## src/rtl/seg7_pkg.sv

```systemverilog
// Shared 7-segment constants: active-low glyph table (bit order g..a),
// dash/blank patterns and helpers used by the scan driver and converter.
package seg7_pkg;

  localparam logic [6:0] SEG_DASH  = 7'b0111111;
  localparam logic [6:0] SEG_BLANK = 7'b1111111;

  // Entry [d] is the glyph for hex digit d.
  localparam logic [15:0][6:0] GLYPH_TAB = {
    7'b0001110, 7'b0000110, 7'b0100001, 7'b1000110,
    7'b0000011, 7'b0001000, 7'b0010000, 7'b0000000,
    7'b1111000, 7'b0000010, 7'b0010010, 7'b0011001,
    7'b0110000, 7'b0100100, 7'b1111001, 7'b1000000
  };

  function automatic logic [6:0] digit_glyph(input logic [3:0] d);
    return GLYPH_TAB[d];
  endfunction

  // ceil(w * 0.302) + 1 BCD digits, in integer arithmetic.
  function automatic int bcd_digits(input int w);
    return (w * 302 + 999) / 1000 + 1;
  endfunction

endpackage

```

## src/rtl/bin2bcd_seq.sv

```systemverilog
// Sequential double-dabble binary-to-BCD converter, one input bit per cycle.
// done pulses for one cycle once the last bit has been shifted in.
import seg7_pkg::*;

module bin2bcd_seq #(
  parameter int DATA_W = 16,
  parameter int BCD_D  = bcd_digits(DATA_W)
) (
  input  logic                 clk,
  input  logic                 rst_n,
  input  logic                 start,
  input  logic [DATA_W-1:0]    din,
  output logic                 busy,
  output logic                 done,
  output logic [BCD_D*4-1:0]   bcd
);

  localparam int CNT_W = $clog2(DATA_W + 1);

  logic [DATA_W-1:0]  sh_q, sh_d;
  logic [BCD_D*4-1:0] bcd_q, bcd_d, adj;
  logic [CNT_W-1:0]   cnt_q, cnt_d;
  logic               busy_q, busy_d, done_q, done_d;

  always_comb begin
    adj = bcd_q;
    for (int i = 0; i < BCD_D; i++)
      if (adj[i*4 +: 4] >= 4'd5) adj[i*4 +: 4] = adj[i*4 +: 4] + 4'd3;
    sh_d   = sh_q;
    bcd_d  = bcd_q;
    cnt_d  = cnt_q;
    busy_d = busy_q;
    done_d = 1'b0;
    if (start && !busy_q) begin
      sh_d   = din;
      bcd_d  = '0;
      cnt_d  = CNT_W'(DATA_W);
      busy_d = 1'b1;
    end else if (busy_q) begin
      bcd_d = {adj[BCD_D*4-2:0], sh_q[DATA_W-1]};
      sh_d  = sh_q << 1;
      cnt_d = cnt_q - CNT_W'(1);
      if (cnt_q == CNT_W'(1)) begin
        busy_d = 1'b0;
        done_d = 1'b1;
      end
    end
  end

  always_ff @(posedge clk or negedge rst_n) begin
    if (!rst_n) begin
      sh_q   <= '0;
      bcd_q  <= '0;
      cnt_q  <= '0;
      busy_q <= 1'b0;
      done_q <= 1'b0;
    end else begin
      sh_q   <= sh_d;
      bcd_q  <= bcd_d;
      cnt_q  <= cnt_d;
      busy_q <= busy_d;
      done_q <= done_d;
    end
  end

  assign busy = busy_q;
  assign done = done_q;
  assign bcd  = bcd_q;

endmodule

```

## src/rtl/seg7_scan_driver.sv

```systemverilog
// Multiplexed 7-segment driver: latches a value, converts it to hex or BCD
// digits, and scans the digits out with live leading-zero blanking.
import seg7_pkg::*;

module seg7_scan_driver #(
  parameter int N_DIGITS = 4,
  parameter int DATA_W   = 16,
  parameter int SCAN_DIV = 50000
) (
  input  logic                clk,
  input  logic                rst_n,
  input  logic                load,
  input  logic [DATA_W-1:0]   value,
  input  logic                dec_mode,
  input  logic                lz_blank,
  output logic                busy,
  output logic                overflow,
  output logic [6:0]          seg,
  output logic [N_DIGITS-1:0] dig_en
);

  localparam int BCD_D = bcd_digits(DATA_W);
  localparam int EXT_D = (BCD_D > N_DIGITS) ? BCD_D : N_DIGITS;
  localparam int EXT_W = EXT_D * 4;
  localparam int IDX_W = (N_DIGITS > 1) ? $clog2(N_DIGITS) : 1;
  localparam int CNT_W = $clog2(SCAN_DIV);

  logic                  busy_q, busy_d, mode_q, mode_d, ovf_q, ovf_d;
  logic [DATA_W-1:0]     val_q, val_d;
  logic [N_DIGITS*4-1:0] disp_q, disp_d, upper;
  logic [CNT_W-1:0]      cnt_q, cnt_d;
  logic [IDX_W-1:0]      idx_q, idx_d;
  logic [6:0]            seg_q, seg_d;
  logic [N_DIGITS-1:0]   dig_en_q, dig_en_d;
  logic                  start, conv_done, conv_busy_unused;
  logic [BCD_D*4-1:0]    conv_bcd;
  logic [EXT_W-1:0]      cand;

  assign start = load && !busy_q;

  bin2bcd_seq #(.DATA_W(DATA_W), .BCD_D(BCD_D)) u_bcd (
    .clk   (clk),
    .rst_n (rst_n),
    .start (start && dec_mode),
    .din   (value),
    .busy  (conv_busy_unused),
    .done  (conv_done),
    .bcd   (conv_bcd)
  );

  // Display register and overflow only change together, when busy drops.
  always_comb begin
    cand   = mode_q ? EXT_W'(conv_bcd) : EXT_W'(val_q);
    busy_d = busy_q;
    mode_d = mode_q;
    val_d  = val_q;
    disp_d = disp_q;
    ovf_d  = ovf_q;
    if (start) begin
      busy_d = 1'b1;
      mode_d = dec_mode;
      val_d  = value;
    end else if (busy_q && (!mode_q || conv_done)) begin
      busy_d = 1'b0;
      disp_d = cand[N_DIGITS*4-1:0];
      ovf_d  = |(cand >> (N_DIGITS * 4));
    end
  end

  // Outputs are built from next-state index/display so seg and dig_en
  // switch on the same edge as the index itself.
  always_comb begin
    cnt_d = cnt_q + CNT_W'(1);
    idx_d = idx_q;
    if (cnt_q == CNT_W'(SCAN_DIV - 1)) begin
      cnt_d = '0;
      idx_d = (idx_q == IDX_W'(N_DIGITS - 1)) ? '0 : idx_q + IDX_W'(1);
    end
    upper = disp_d >> (4 * idx_d);
    if (ovf_d)
      seg_d = SEG_DASH;
    else if (lz_blank && idx_d != '0 && upper == '0)
      seg_d = SEG_BLANK;
    else
      seg_d = digit_glyph(upper[3:0]);
    dig_en_d = ~(N_DIGITS'(1) << idx_d);
  end

  always_ff @(posedge clk or negedge rst_n) begin
    if (!rst_n) begin
      busy_q   <= 1'b0;
      mode_q   <= 1'b0;
      val_q    <= '0;
      disp_q   <= '0;
      ovf_q    <= 1'b0;
      cnt_q    <= '0;
      idx_q    <= '0;
      seg_q    <= SEG_BLANK;
      dig_en_q <= '1;
    end else begin
      busy_q   <= busy_d;
      mode_q   <= mode_d;
      val_q    <= val_d;
      disp_q   <= disp_d;
      ovf_q    <= ovf_d;
      cnt_q    <= cnt_d;
      idx_q    <= idx_d;
      seg_q    <= seg_d;
      dig_en_q <= dig_en_d;
    end
  end

  assign busy     = busy_q;
  assign overflow = ovf_q;
  assign seg      = seg_q;
  assign dig_en   = dig_en_q;

endmodule

```

## config.mk

```make
export PLATFORM = ihp-sg13g2
export DESIGN_NAME = seg7_scan_driver
export DESIGN_NICKNAME = d
export VERILOG_FILES = /design/src/rtl/seg7_pkg.sv /design/src/rtl/bin2bcd_seq.sv /design/src/rtl/seg7_scan_driver.sv
export SDC_FILE = /design/constraint.sdc
export NUM_CORES = 1
export LEC_CHECK = 0
export ABC_AREA = 1
export BUFFER_PORTS_ARGS = -buffer_cell sg13g2_buf_2
export CORE_ASPECT_RATIO = 0.8
export CORE_MARGIN = 20
export CORE_UTILIZATION = 45
export CTS_BUF_LIST = sg13g2_buf_8
export CTS_CLUSTER_DIAMETER = 100
export DETAILED_ROUTE_END_ITERATION = 8
export PLACE_DENSITY = 0.72
export SYNTH_ARGS = -nofsm -noshare
export SYNTH_HDL_FRONTEND = slang
export SYNTH_HIERARCHICAL = 1
export SYNTH_SLANG_ARGS = --single-unit
```

## constraint.sdc

```tcl
create_clock -name clk -period 1.4 [get_ports clk]
set_input_delay 0.07 -clock clk [delete_from_list [all_inputs] [get_ports clk]]
set_output_delay 0.07 -clock clk [all_outputs]
set_load 0.1 [all_outputs]
```

; Word-level counts from Yosys, hierarchy flattened
; Memories as Yosys holds them, arrays and structs flattened.
; Index checks and enable logic that the tools add are counted.
[word_totals]
reg_bits = 111
rom_bits = 112
out_inout_bits = 13
memories = 1
[classes]
n_addsub = 9
n_lt_le_gt_ge = 7
n_eq_ne = 3
shift = 2
n_mux = 31
n_bitwise = 1
reduce_logical = 15
[memory_table]
columns = memory, depth, word_bits, rd, rd_ports_with_merged_regs, wr, line_no
row1 = (name not given), 16, 7, 1, 0, 0, seg7_pkg.sv:17  ; return GLYPH_TAB[d];
[ops]
columns = cell, n
row1 = 16-bit 2-to-1 mux, 5
row2 = 24-bit 2-to-1 mux, 3
row3 = 4-bit by 3-bit greater-or-equal comparator with 1-bit output (second input constant), 6
row4 = 7-bit 2-to-1 mux, 3
row5 = 4-bit by 2-bit adder with 4-bit output (second input constant), 5
row6 = 4-bit 2-to-1 mux, 5
row7 = 16-bit by 1-bit adder with 16-bit output (second input constant), 1
row8 = 16-bit equality test (second input constant), 1
row9 = 16-bit zero test, 1
row10 = 16-bit by 4-bit >> shifter with 16-bit output, 1
row11 = 1-bit 2-to-1 mux, 10
row12 = 5-bit 2-to-1 mux, 2
row13 = 8-bit OR reduction, 1
row14 = 1-bit logical AND, 6
row15 = 2-bit nonzero test, 3
row16 = 5-bit by 1-bit equality test with 1-bit output (second input constant), 1
row17 = 4-bit by 5-bit < comparator with 1-bit output (second input constant), 1
row18 = 5-bit by 1-bit subtractor with 5-bit output (second input constant), 1
row19 = 2-bit 2-to-1 mux, 2
row20 = 4-bit inverter, 1
row21 = 1-bit by 2-bit << shifter with 4-bit output (first input constant), 1
row22 = 3-bit by 2-bit adder with 3-bit output (second input constant), 1
row23 = 1-bit zero test, 3
row24 = 3-bit 2-to-1 mux, 1
row25 = other kinds (3), 3

; Depth between registers and ports, before layout
; Gate-level depths: netlist of run 1.
[logic_depth]
ltp_word = 10
mapped_depth = 17
mapped_depth_nobuf = 17

; Cells and area by module
; Netlist of run 1, hierarchy kept.
[modules_own_cells]
columns = mod, n_inst, cells_per_inst, area_each_um2
row1 = seg7_scan_driver, 1, 361, 5860.5
row2 = bin2bcd_seq, 1, 274, 4216.7

; Worst setup path after synthesis of run 1
; No wires, ideal clock.
[synth_path]
kind = register to register
startpoint = reg, netlist name busy
endpoint = reg seg_q[3], in the netlist seg[3]
t_arrival_ps = 1467
slack_ps = -189
path_stages_with_launch = 13
path_buffers = 3
path_cell_list = dfrbpq_1 -> o21ai_1 -> buf_2 -> buf_2 -> o21ai_1 -> nor2_1 -> o21ai_1 -> nand3_1 -> buf_4 -> inv_2 -> nor2_1 -> nor2_1 -> nor2b_1
[synth_lines]
columns = element, line_no
row1 = to (signal assigned), seg7_scan_driver.sv:108  ; seg_q <= seg_d;
row2 = to (decl), seg7_scan_driver.sv:33  ; logic [6:0] seg_q, seg_d;

; Worst setup path after layout of run 1
[layout_path]
startpoint = reg mode_q
endpoint = reg disp_q[14]
[layout_via]
elab_chain_len = 5
elab_cells_between_ends = 6
[layout_rtl]
columns = element, line_no
row1 = from (decl), seg7_scan_driver.sv:28  ; logic busy_q, busy_d, mode_q, mode_d, ovf_q, ovf_d;
row2 = from (signal assigned), seg7_scan_driver.sv:102  ; mode_q <= mode_d;
row3 = 1-bit zero test, seg7_scan_driver.sv:63  ; end else if (busy_q && (!mode_q || conv_done)) begin
row4 = 1-bit logical OR, seg7_scan_driver.sv:63
row5 = 1-bit logical AND, seg7_scan_driver.sv:63
row6 = 16-bit 2-to-1 mux (*), seg7_scan_driver.sv:63
row7 = 16-bit 2-to-1 mux (*), seg7_scan_driver.sv:59  ; if (start) begin
row8 = net disp_d[14], seg7_scan_driver.sv:30  ; logic [N_DIGITS*4-1:0] disp_q, disp_d, upper;
row9 = to (signal assigned), seg7_scan_driver.sv:104  ; disp_q <= disp_d;
row10 = to (decl), seg7_scan_driver.sv:30
; The timed path passes the listed nets; every way through them passes the cells marked *.
; A chain may end at the register's enable or synchronous reset.

==> results of run 1 <==
## critical path, cell delays in order (launching register included)
cell and delay [ns]:
dfrbpq_2 0.20, buf_2 0.13, buf_2 0.12, nand2_1 0.06, inv_1 0.03, a21oi_1 0.04
o21ai_1 0.14, buf_1 0.10, buf_1 0.06, buf_1 0.07, buf_1 0.07, buf_1 0.07
buf_1 0.07, buf_1 0.06, buf_1 0.06, buf_1 0.07, buf_1 0.08, buf_1 0.07
## cell families (layout without fill, tap and decap cells)
kind of cell / Yosys count / after routing / synth area share (%)
AND/OR/NAND/NOR: 328 / 328 / 27.6
XOR/XNOR: 13 / 13 / 1.87
multiplexers: 14 / 14 / 2.52
buffers and inverters: 91 / 309 / 6.95
AO/OA/AOI/OAI: 78 / 78 / 7.13
flip-flops: 111 / 111 / 54.0
## synthesized netlist by cell type, types with 5 or more instances
master / count
a21oi_1: 16
buf_1: 8
buf_8: 7
dfrbpq_1: 111
inv_1: 58
inv_2: 10
mux2_1: 14
nand2_1: 160
nand2_2: 23
nand2b_1: 17
nand3_1: 51
nand3b_1: 7
nor2_1: 31
nor2_2: 8
nor2b_1: 6
nor2b_2: 5
nor3_1: 5
nor4_1: 6
o21ai_1: 59
xnor2_1: 12
## layout make-up
cell class	count	area, um^2
inverter	71	425
clock buffer	17	401
fill	1159	9300
sequential	111	5450
timing repair buffer	208	1750
multi-input combinational	433	4070
clock inverter	13	70.8
## registers in the layout, summed over array words and instances (netlist names)
register     count
mode_q           1
idx_q            2
u_bcd/sh_q      16
overflow         1
u_bcd/busy       1
val_q           16
seg              7
dig_en           4
busy             1
disp_q          16
cnt_q           16
u_bcd/cnt_q      5
u_bcd/done       1
u_bcd/bcd       24
## placed cells by master (no fill, tap or decap)
cell type / count
buf_1: 148
nand2_1: 147
dfrbpq_1: 106
inv_1: 69
o21ai_1: 59
nand3_1: 51
buf_2: 49
nand2_2: 36
buf_8: 25
nor2_1: 21
nor2_2: 18
nand2b_1: 17
mux2_1: 14
a21oi_1: 13
inv_2: 12
xnor2_1: 12
nand3b_1: 7
nor2b_1: 6
nor3_2: 5
nor2b_2: 5
nor4_1: 5
dfrbpq_2: 5
a21oi_2: 4
nand4_1: 3
inv_4: 3
buf_4: 3
nand2b_2: 2
nor3_1: 2
and3_1: 2
a22oi_1: 1
nor4_2: 1
xor2_1: 1
a21o_1: 1
## repair_timing
| item | CTS | global route |
|---|---|---|
| endpoints found under the hold margin | 0 | 0 |
| setup endpoints to repair | 10 | 15 |
| hold buffers | 0 | 0 |
| gates resized for setup | 21 | 23 |
| pin swaps | 19 | 20 |
| setup buffers | 72 | 20 |
## power by group through the flow
stage | Clock, mW | Combinational (mW) | Sequential [mW]
finish | 1.70 | 4.71 | 6.42
global route | 1.84 | 5.19 | 6.51
CTS | 1.73 | 4.51 | 6.43
detailed placement | 0 | 4.14 | 6.47
global placement | 0 | 3.99 | 6.43
floorplan | 0 | 3.02 | 6.39
## metal layers
layer	track usage, %	up-vias	share of wire, %
Metal1	-	2555	-
Metal2	17.2	2111	52
Metal4	0	0	3.3
Metal5	0	-	0
Metal3	11.3	126	44
## final timing paths
kind	slack, ns	cells past startpoint	end
worst min register to register	0.29	2	u_bcd/bcd[0]
worst max-delay path	-0.21	17	disp_q[14]
worst max register to register	-0.21	17	disp_q[14]
worst min-delay path	0.03	3	val_q[15]
max in group asynchronous	0.84	3	cnt_q[14]
min in group asynchronous	0.18	2	val_q[3]
==> metrics.md, run 1 <==
| Metric | Value |
|---|---|
| Slew Limit Fails | 0 |
| Comb pwr share | 36.7% |
| RSZ-0062 raised after global routing | yes |
| Tapcells | 0 |
| Sw frac | 31.6% |
| Die ar. | 36000 um^2 |
| Failing checks | fanout limit, setup timing |
| Peak fanout along the critical path | 8 |
| Total negative slack | -1.88 ns |
| Final std cells w/o fill | 853 |
| GP Congestion | 0.497 |
| Dpl cell area | 11100 um^2 |
| Number of synthesized register bits | 111 |
| Ys Warns | 4 |
| Top_reg_cell synth | dfrbpq_1 |
| Core Util, Final | 56.7% |
| Core box area | 21500 um^2 |
| Gr usage total | 6.97% |
| Critical Path Start | mode_q |
| Num CTS Buffers | 17 |
| Skew-Pair Late Insertion Delay | 0.24 ns |
| # clock sinks | 111 |
| Vias | 4792 |
| Chip height | 174 um |
| Worst flop-to-flop path startpoint | mode_q |
| Internal Power | 8.78 mW |
| Worst hold path startpoint | value[15] |
| Post-place setup slack | -0.209 ns |
| Mapped Nets | 656 |
| Row count | 34 |
| Metal2 WL | 9.78 mm |
| Wire per inst | 21.9 um |
| Final Critical Period | 1.61 ns |
| Ant. Diodes | 0 |
| CTS clk-pin slew, worst paths | 0.04 ns |
| Hold Violations, Final | 0 |
| First-pass GRT wire length | 29.7 mm |
| CTS Root Cell | buf_8 |
| Least-Margin Pin Slew | 0.284 ns |
| Detail Placement HPWL | 13.5 mm |
| Skew final | 0.00755 ns |
| Outcome | finished, violations left |
| Horiz. Die Dim | 207 um |
| WL Metal3 | 8.26 mm |
| Routed wire length | 18.7 mm |
| Hold slack final | 0.0261 ns |
| Vias in the first global route | 4896 |
| Vias/cell | 5.62 |
| CP endpoint kind | register |
| DRT Pass-1 Iters | 4 |
| Longest Clk Path Bufs | 2 |
| Max-fanout violation count | 1 |
| Metal4 WL | 613 um |
| Critical path type | register to register |
| DP Cell Count | 765 |
| Worst setup margin | -0.214 ns |
| Largest net degree at the start of global routing | 17 |
| Post-synth top area cell | dfrbpq_1 |
| Htree depth | 4 |
| Slew margin rel. | 88.7% |
| Syn avg cell area | 15.9 um^2 |
| F_max | 0.620 GHz |
| Leak | 654 nW |
| VDD IR max | 19.9 mV |
| Fin crit share | 115% |
| CTS tree | done |
| Syn Inst Count | 635 |
| Final Power | 12.8 mW |
| Setup-failing EPs final | 11 |
| DR DRC count | 0 |
| Hold/Removal Path Class | input port to register |
| Critical Path AT | 1.73 ns |
| Fin nets | 863 |
| Starting density of the core | 46.9% |
| Number of DRC markers in iteration 0 | 239 |
| Port Buffers | 33 |
| Grt total ovfl | 0 |
| Net Switching | 4.05 mW |
| Antenna viol nets, final | 0 |
| Initial antenna violation count | 0 |
| Register area share after synthesis | 54.0% |
| Design area | 12200 um^2 |
| Worst Path Required | 1.52 ns |
| Power Dens Cells | 1050 nW/um^2 |
| Fraction of layout cells with a size suffix above 1 | 19.7% |
| Sequential power share | 50.1% |
| Clock Power Share | 13.2% |
| Syn Std Cell Area | 10100 um^2 |
| Area growth, synth to finish | 20.7% |
| Netlist cell types | 31 |
| Ranking of synthesized cells by area | dfrbpq_1 54%, nand2_1 12%, o21ai_1 5.3% |
| Ports | 34 |
| Max Cap Viol | 0 |
| Synth top area share | 54.0% |
| Worst Setup Start Kind | register |
No activity file was read; power rests on OpenSTA's default activity.
==> inputs of run 2 (changes only) <==
--- a/config.mk
+++ b/config.mk
@@ -16,5 +16,4 @@
 export PLACE_DENSITY = 0.72
 export SYNTH_ARGS = -nofsm -noshare
 export SYNTH_HDL_FRONTEND = slang
-export SYNTH_HIERARCHICAL = 1
 export SYNTH_SLANG_ARGS = --single-unit
==> metrics.md, run 2 <==
| Metric | Value |
|---|---|
| F_max | 0.629 GHz (+1.5%) |
| Tapcells | 0 (unchanged) |
| WL Metal3 | 7.73 mm (-6.4%) |
| Initial antenna violation count | 0 (unchanged) |
| Wire per inst | 22.5 um (+3.1%) |
| CP dominant cell by count | buf_1 |
| Busiest grt layer | Metal2 |
| Number of synthesized register bits | 111 (unchanged) |
| Final Power | 12.3 mW (-4.0%) |
| Hold slack final | 0.0243 ns (-0.00180 ns) |
| Synth top area share | 55.5% (+1.5 points) |
| Chip height | 172 um (-1.1%) |
| Net Switching | 3.81 mW (-6.0%) |
| Post-synth top area cell | dfrbpq_1 |
| Grt total ovfl | 0 (unchanged) |
| Vias | 4689 (-2.1%) |
| CTS clk-pin slew, worst paths | 0.03 ns (about the same) |
| CP endpoint kind | register |
| Vias/cell | 5.81 (+3.4%) |
| Number of DRC markers in iteration 0 | 232 (-2.9%) |
| Routed wire length | 18.2 mm (-2.5%) |
| Least-Margin Pin Slew | 0.248 ns (-0.0363 ns) |
| Slowest stage delay, CP | 0.19 ns (about the same) |
| Area growth, synth to finish | 20.0% |
| Metal4 WL | 509 um (-17%) |
| # hold bufs at CTS | 0 (unchanged) |
| Skew-Pair Late Insertion Delay | 0.24 ns (about the same) |
| Most frequent cells in the layout | 118 x nand2_1, 117 x buf_1, 104 x dfrbpq_1 |
| Syn avg cell area | 15.8 um^2 (-0.22%) |
| Fin nets | 815 (-5.6%) |
| Sw frac | 30.9% (-0.64 points) |
| Skew final | 0.00748 ns (-0.0000750 ns) |
| Num CTS Buffers | 17 (unchanged) |
| Largest register FFs | 24 (unchanged) |
| Metal2 WL | 9.95 mm (+1.7%) |
| Slew Limit Fails | 0 (unchanged) |
| Gr usage total | 7.07% (+0.11 points) |
| Slowest-stage cell, CP | dfrbpq_2 |
| Main combinational cell family by area after synthesis | simple AND/OR/NAND/NOR gates |
| Multiplexer area fraction after synthesis | 2.96% (+0.44 points) |
| Xor and xnor fraction of the mapped netlist area | 1.33% (-0.54 points) |
| Final std cells w/o fill | 807 (-5.4%) |
| Reg2reg path depth | 15 (-2) |
| Syn Std Cell Area | 9800 um^2 (-2.7%) |
| Vias in the first global route | 4744 (-3.1%) |
| Power Dens Cells | 1050 nW/um^2 (-0.70%) |
| Ranking of synthesized cells by area | dfrbpq_1 55%, nand2_1 10%, o21ai_1 5.0% |
| Final Critical Period | 1.59 ns (-0.0235 ns) |
| Worst R2R Setup Slack | -0.19 ns (+0.02 ns) |
| Leak | 655 nW (+0.13%) |
| Simple-Gate Fraction of Synth Area | 24.5% (-3.1 points) |
| Horiz. Die Dim | 205 um (-1.1%) |
| Worst flop-to-flop path startpoint | cnt_q[1] |
| Slew margin rel. | 90.1% (+1.4 points) |
| Metal3 GRT Util | 10.9% (-0.36 points) |
| Peak fanout along the critical path | 6 (-2) |
| RSZ-0062 raised after global routing | yes |
| Sequential power share | 51.7% (+1.6 points) |
| Clock Power Share | 13.9% (+0.7 points) |
| Detail Placement HPWL | 13.7 mm (+2.1%) |
| VDD IR max | 13.6 mV (-32%) |
| Syn Inst Count | 619 (-2.5%) |
| Fraction of layout cells with a size suffix above 1 | 18.7% (-0.98 points) |
| Worst setup margin | -0.190 ns (+0.0235 ns) |
| Critical path type | register to register |
| WHS Endpoint | u_bcd.sh_q[0] |
| Internal Power | 8.51 mW (-3.1%) |
| Core box area | 21200 um^2 (-1.4%) |
| Starting density of the core | 46.3% (-0.62 points) |
| DRT Pass-1 Iters | 4 (unchanged) |
| GR Util Metal4 | 0.0517% (+0.052 points) |
| Setup-failing EPs final | 10 (-1) |
| CTS tree | done |
| CTS Root Cell | buf_8 |
| Worst hold path startpoint | value[0] |
| Worst Path Required | 1.52 ns (about the same) |
| Ys Warns | 1 (-3) |
| Largest net degree at the start of global routing | 17 (unchanged) |
| Metal2 usage | 18.3% (+1.1 points) |
| Worst path cell trace | nand2_2 > nor3_2 > nand3_1 > nand2_2 > nand2_2 > nor2_2 > buf_1 > buf_1 > buf_1 > buf_1 > buf_2 > buf_2 > buf_1 > buf_1 > buf_1 |
| Compound-Gate Fraction of Synth Area | 9.72% (+2.6 points) |
| Ports | 34 (unchanged) |
| Mapped Nets | 640 (-2.4%) |
| Ant. Diodes | 0 (unchanged) |
| Critical Path AT | 1.71 ns (-0.02 ns) |
| Reg-to-reg critical path endpoint | dig_en[1] |
| Longest Clk Path Bufs | 2 (unchanged) |
| DP Cell Count | 751 (-1.8%) |
| Max-fanout violation count | 1 (unchanged) |
| Most frequent cell after synthesis | nand2_1 |
| Htree depth | 4 (unchanged) |
| Row count | 34 (unchanged) |
| Antenna viol nets, final | 0 (unchanged) |
| Most common cell after layout, fill and taps aside | nand2_1 |
| Worst Hold Depth | 3 (unchanged) |
| Die ar. | 35300 um^2 (-2.2%) |
| GP Congestion | 0.487 (-2.1%) |
| Total negative slack | -1.57 ns (+0.314 ns) |
| Netlist cell types | 28 (-9.7%) |
| # clock sinks | 111 (unchanged) |
| Fin crit share | 114% (-1.7 points) |
| Core Util, Final | 55.6% (-1.1 points) |
| Outcome | finished, violations left |
| Worst Setup Start Kind | register |
| First-pass GRT wire length | 29.1 mm (-2.0%) |
| Top_reg_cell synth | dfrbpq_1 |
| Failing checks | fanout limit, setup timing |
| Hold Violations, Final | 0 (unchanged) |
| Max Cap Viol | 0 (unchanged) |
| Register area share after synthesis | 55.5% (+1.5 points) |
| Port Buffers | 33 (unchanged) |
| DR DRC count | 0 (unchanged) |
| Hold/Removal Path Class | input port to register |
| Post-synth top cells | 140 x nand2_1, 111 x dfrbpq_1, 69 x inv_1 |
| Comb pwr share | 34.4% (-2.3 points) |
## run 2: power groups by stage
stage / logic, mW / clock network [mW] / registers (mW)
2_1_floorplan: 2.84 / 0 / 6.34
3_3_place_gp: 3.87 / 0 / 6.38
3_5_place_dp: 4.00 / 0 / 6.41
4_1_cts: 4.15 / 1.74 / 6.38
5_1_grt: 4.70 / 1.85 / 6.45
6_report: 4.23 / 1.71 / 6.37
## run 2: layer usage
layer   part of all wire, %  vias to the layer above
Metal1                    -                     2450
Metal2                   55                     2136
Metal3                   43                      101
Metal4                  2.8                        2
Metal5                0.033                        -
## run 2: critical path: cells and delay by family (launching register included)
family / cells / cell delay, ns
buf+inv: 9 / 0.60
flops: 1 / 0.19
simple gates: 6 / 0.69
## run 2: per-stage QoR
step,instance area (um^2),setup WS [ns]
after floorplan,9820,-0.137
after detailed placement,10900,-0.174
after CTS,11700,-0.138
final,11800,-0.190
after global routing,11800,-0.352
after global placement,10900,-0.0958
## run 2: timing repair
action	CTS	global route
gates resized for setup	34	21
setup buffers	23	7
pin swaps	29	15
setup endpoints to repair	9	12
## run 2: cells by family after synthesis
group,after synthesis
compound gates,98
buf+inv,91
xor+xnor,9
flops,111
simple gates,294
mux,16
## run 2: final cells by class
cell class | count | area (um^2)
multi-input combinational | 417 | 3930
clock buffer | 17 | 401
sequential | 111 | 5450
fill | 1154 | 9400
inverter | 70 | 396
timing repair buffer | 177 | 1500
clock inverter | 15 | 81.6
## run 2: worst max path at each step
stage                   from        end  cells past startpoint
floorplan           cnt_q[1]     seg[3]                     11
global placement    cnt_q[1]     seg[3]                     13
detailed placement  cnt_q[1]  cnt_q[15]                     15
CTS                 cnt_q[1]     seg[3]                     12
global route        cnt_q[1]     seg[1]                     14
finish              cnt_q[1]  dig_en[1]                     15
==> inputs of run 3 (changes only) <==
--- a/config.mk
+++ b/config.mk
@@ -13,6 +13,7 @@
 export CTS_BUF_LIST = sg13g2_buf_8
 export CTS_CLUSTER_DIAMETER = 100
 export DETAILED_ROUTE_END_ITERATION = 8
+export GPL_TIMING_DRIVEN = 0
 export PLACE_DENSITY = 0.72
 export SYNTH_ARGS = -nofsm -noshare
 export SYNTH_HDL_FRONTEND = slang
==> metrics.md, run 3 (synthesis results as in run 2) <==
| Metric | Value |
|---|---|
| DRT Pass-1 Iters | 4 (unchanged) |
| Slowest-stage cell, CP | dfrbpq_2 |
| Row count | 34 (unchanged) |
| Most frequent cells in the layout | 118 x nand2_1, 98 x dfrbpq_1, 83 x buf_1 |
| CTS clk-pin slew, worst paths | 0.04 ns (about the same) |
| Skew final | 0.00517 ns (-0.00230 ns) |
| Hold/Removal Path Class | input port to register |
| Largest register FFs | 24 (unchanged) |
| Dpl cell area | 10400 um^2 (-4.6%) |
| Port Buffers | 33 (unchanged) |
| Area growth, synth to finish | 19.7% |
| Least-Margin Pin Slew | 0.262 ns (+0.0143 ns) |
| Max Cap Viol | 0 (unchanged) |
| Critical path type | register to register |
| Worst Setup Start Kind | register |
| VDD IR max | 16.9 mV (+25%) |
| Slew Limit Fails | 0 (unchanged) |
| Vias | 4699 (+0.21%) |
| Wire per inst | 24.7 um (+9.6%) |
| Grt total ovfl | 0 (unchanged) |
| Top Family by Delay on Critical Path | simple AND/OR/NAND/NOR gates |
| Starting density of the core | 46.3% (unchanged) |
| Core box area | 21200 um^2 (unchanged) |
| Detail Placement HPWL | 13.8 mm (+0.38%) |
| Fin crit share | 119% (+5.4 points) |
| Max-fanout violation count | 1 (unchanged) |
| Core Util, Final | 55.4% (-0.15 points) |
| CP dominant cell by count | nand2_2 |
| GP Congestion | 0.489 (+0.53%) |
| Fraction of layout cells with a size suffix above 1 | 22.1% (+3.3 points) |
| First-pass GRT wire length | 30.2 mm (+3.9%) |
| Fillers | 1168 (+1.2%) |
| CP endpoint kind | register |
| Failing checks | fanout limit, setup timing |
| Largest net degree at the start of global routing | 17 (unchanged) |
| Worst R2R Setup Slack | -0.27 ns (-0.08 ns) |
| Vias in the first global route | 4745 (+0.021%) |
| Die ar. | 35300 um^2 (unchanged) |
| F_max | 0.601 GHz (-4.5%) |
| Num CTS Buffers | 17 (unchanged) |
| Slew margin rel. | 89.6% (-0.57 points) |
| Worst Path Required | 1.52 ns (about the same) |
| Htree depth | 4 (unchanged) |
| Critical Path AT | 1.79 ns (+0.08 ns) |
| Peak fanout along the critical path | 8 (+2) |
| Critical path buffers and inverters | 5 (-4) |
| Number of DRC markers in iteration 0 | 217 (-6.5%) |
| Antenna viol nets, final | 0 (unchanged) |
| Horiz. Die Dim | 205 um (unchanged) |
| Post-place setup slack | -0.554 ns (-0.379 ns) |
| Worst path cell trace | inv_2 > nor2_2 > nand2_2 > nor2_2 > nand3_1 > nand2_2 > nand2_2 > buf_8 > buf_16 > nand2_1 > nand2_2 > nand2_2 > nand3_1 > buf_4 > buf_2 > nor2_1 > nand2_2 > nand2_2 > nor3_2 |
| Initial antenna violation count | 0 (unchanged) |
| Final Critical Period | 1.67 ns (+0.0750 ns) |
| Chip height | 172 um (unchanged) |
| DR DRC count | 0 (unchanged) |
| Power Dens Cells | 1070 nW/um^2 (+2.1%) |
| Vias/cell | 6.02 (+3.7%) |
| Routed wire length | 19.3 mm (+5.9%) |
| Most common cell after layout, fill and taps aside | nand2_1 |
| # clock sinks | 111 (unchanged) |
| Hold slack final | 0.0296 ns (+0.00525 ns) |
| Skew-Pair Late Insertion Delay | 0.24 ns (about the same) |
| Slowest stage delay, CP | 0.19 ns (about the same) |
| RSZ-0062 raised after global routing | yes |
| Gr usage total | 7.43% (+0.36 points) |
| Longest Clk Path Bufs | 2 (unchanged) |
| Leak | 658 nW (+0.39%) |
| CTS Root Cell | buf_8 |
| Setup-failing EPs final | 12 (+2) |
| Outcome | finished, violations left |
| Ant. Diodes | 0 (unchanged) |
| Tapcells | 0 (unchanged) |
| Worst setup margin | -0.265 ns (-0.0750 ns) |
| Design area | 11700 um^2 (-0.26%) |
| Ports | 34 (unchanged) |
| Fin nets | 788 (-3.3%) |
| Hold Violations, Final | 0 (unchanged) |
| CTS tree | done |
## run 3: area by class of cell
class | instances | area [um^2] | share of cell area, %
flip-flops and latches | 111 | 5460 | 46.6
multi-input cells | 417 | 3970 | 33.9
repair buffers | 131 | 1200 | 10.3
clock buffers | 17 | 401 | 3.42
inverters | 70 | 401 | 3.42
plain buffers | 19 | 209 | 1.78
clock inverters | 15 | 81.6 | 0.696
## run 3: worst min-delay path: cells and delay by family
| kind | cells | cell delay [ns] |
|---|---|---|
| buf+inv | 1 | 0.06 |
| simple gates | 2 | 0.10 |
## run 3: timing repair
| item | CTS | global route |
|---|---|---|
| pin swaps | 40 | 23 |
| setup buffers | 51 | 21 |
| hold buffers | 0 | 0 |
| resized for setup | 82 | 19 |
| setup endpoints to repair | 58 | 43 |
## run 3: report_power, final
group	internal (mW)	switching (mW)	total, mW
Clock	0.920	0.807	1.73
Combinational	1.76	2.70	4.46
Sequential	5.96	0.395	6.35
Total	8.64	3.91	12.5
## run 3: path summary, 6_finish.rpt
path,startpoint,to,cells after the start
min in group asynchronous,rst_n,u_bcd.sh_q[5],2
min reg2reg,cnt_q[2],cnt_q[2],1
max reg2reg,cnt_q[6],seg[0],19
min,value[15],u_bcd.sh_q[15],3
max in group asynchronous,rst_n,dig_en[1],5
max,cnt_q[6],seg[0],19
## run 3: per-layer routing
layer | wire (um) | track usage, % | share of wire (%)
Metal2 | 10400 | 19.4 | 54
Metal3 | 8060 | 11.2 | 42
Metal4 | 804 | 0.233 | 4.2
Metal5 | 0 | 0 | 0
## run 3: metrics by stage
step           instances  setup TNS (ns)  power (mW)
2_1_floorplan        619          -0.948        9.19
3_3_place_gp         652          -34.43        10.0
3_5_place_dp         689          -18.49        10.3
4_1_cts              768           -1.24        12.4
5_1_grt              780           -3.83        13.2
6_report             780           -2.14        12.5
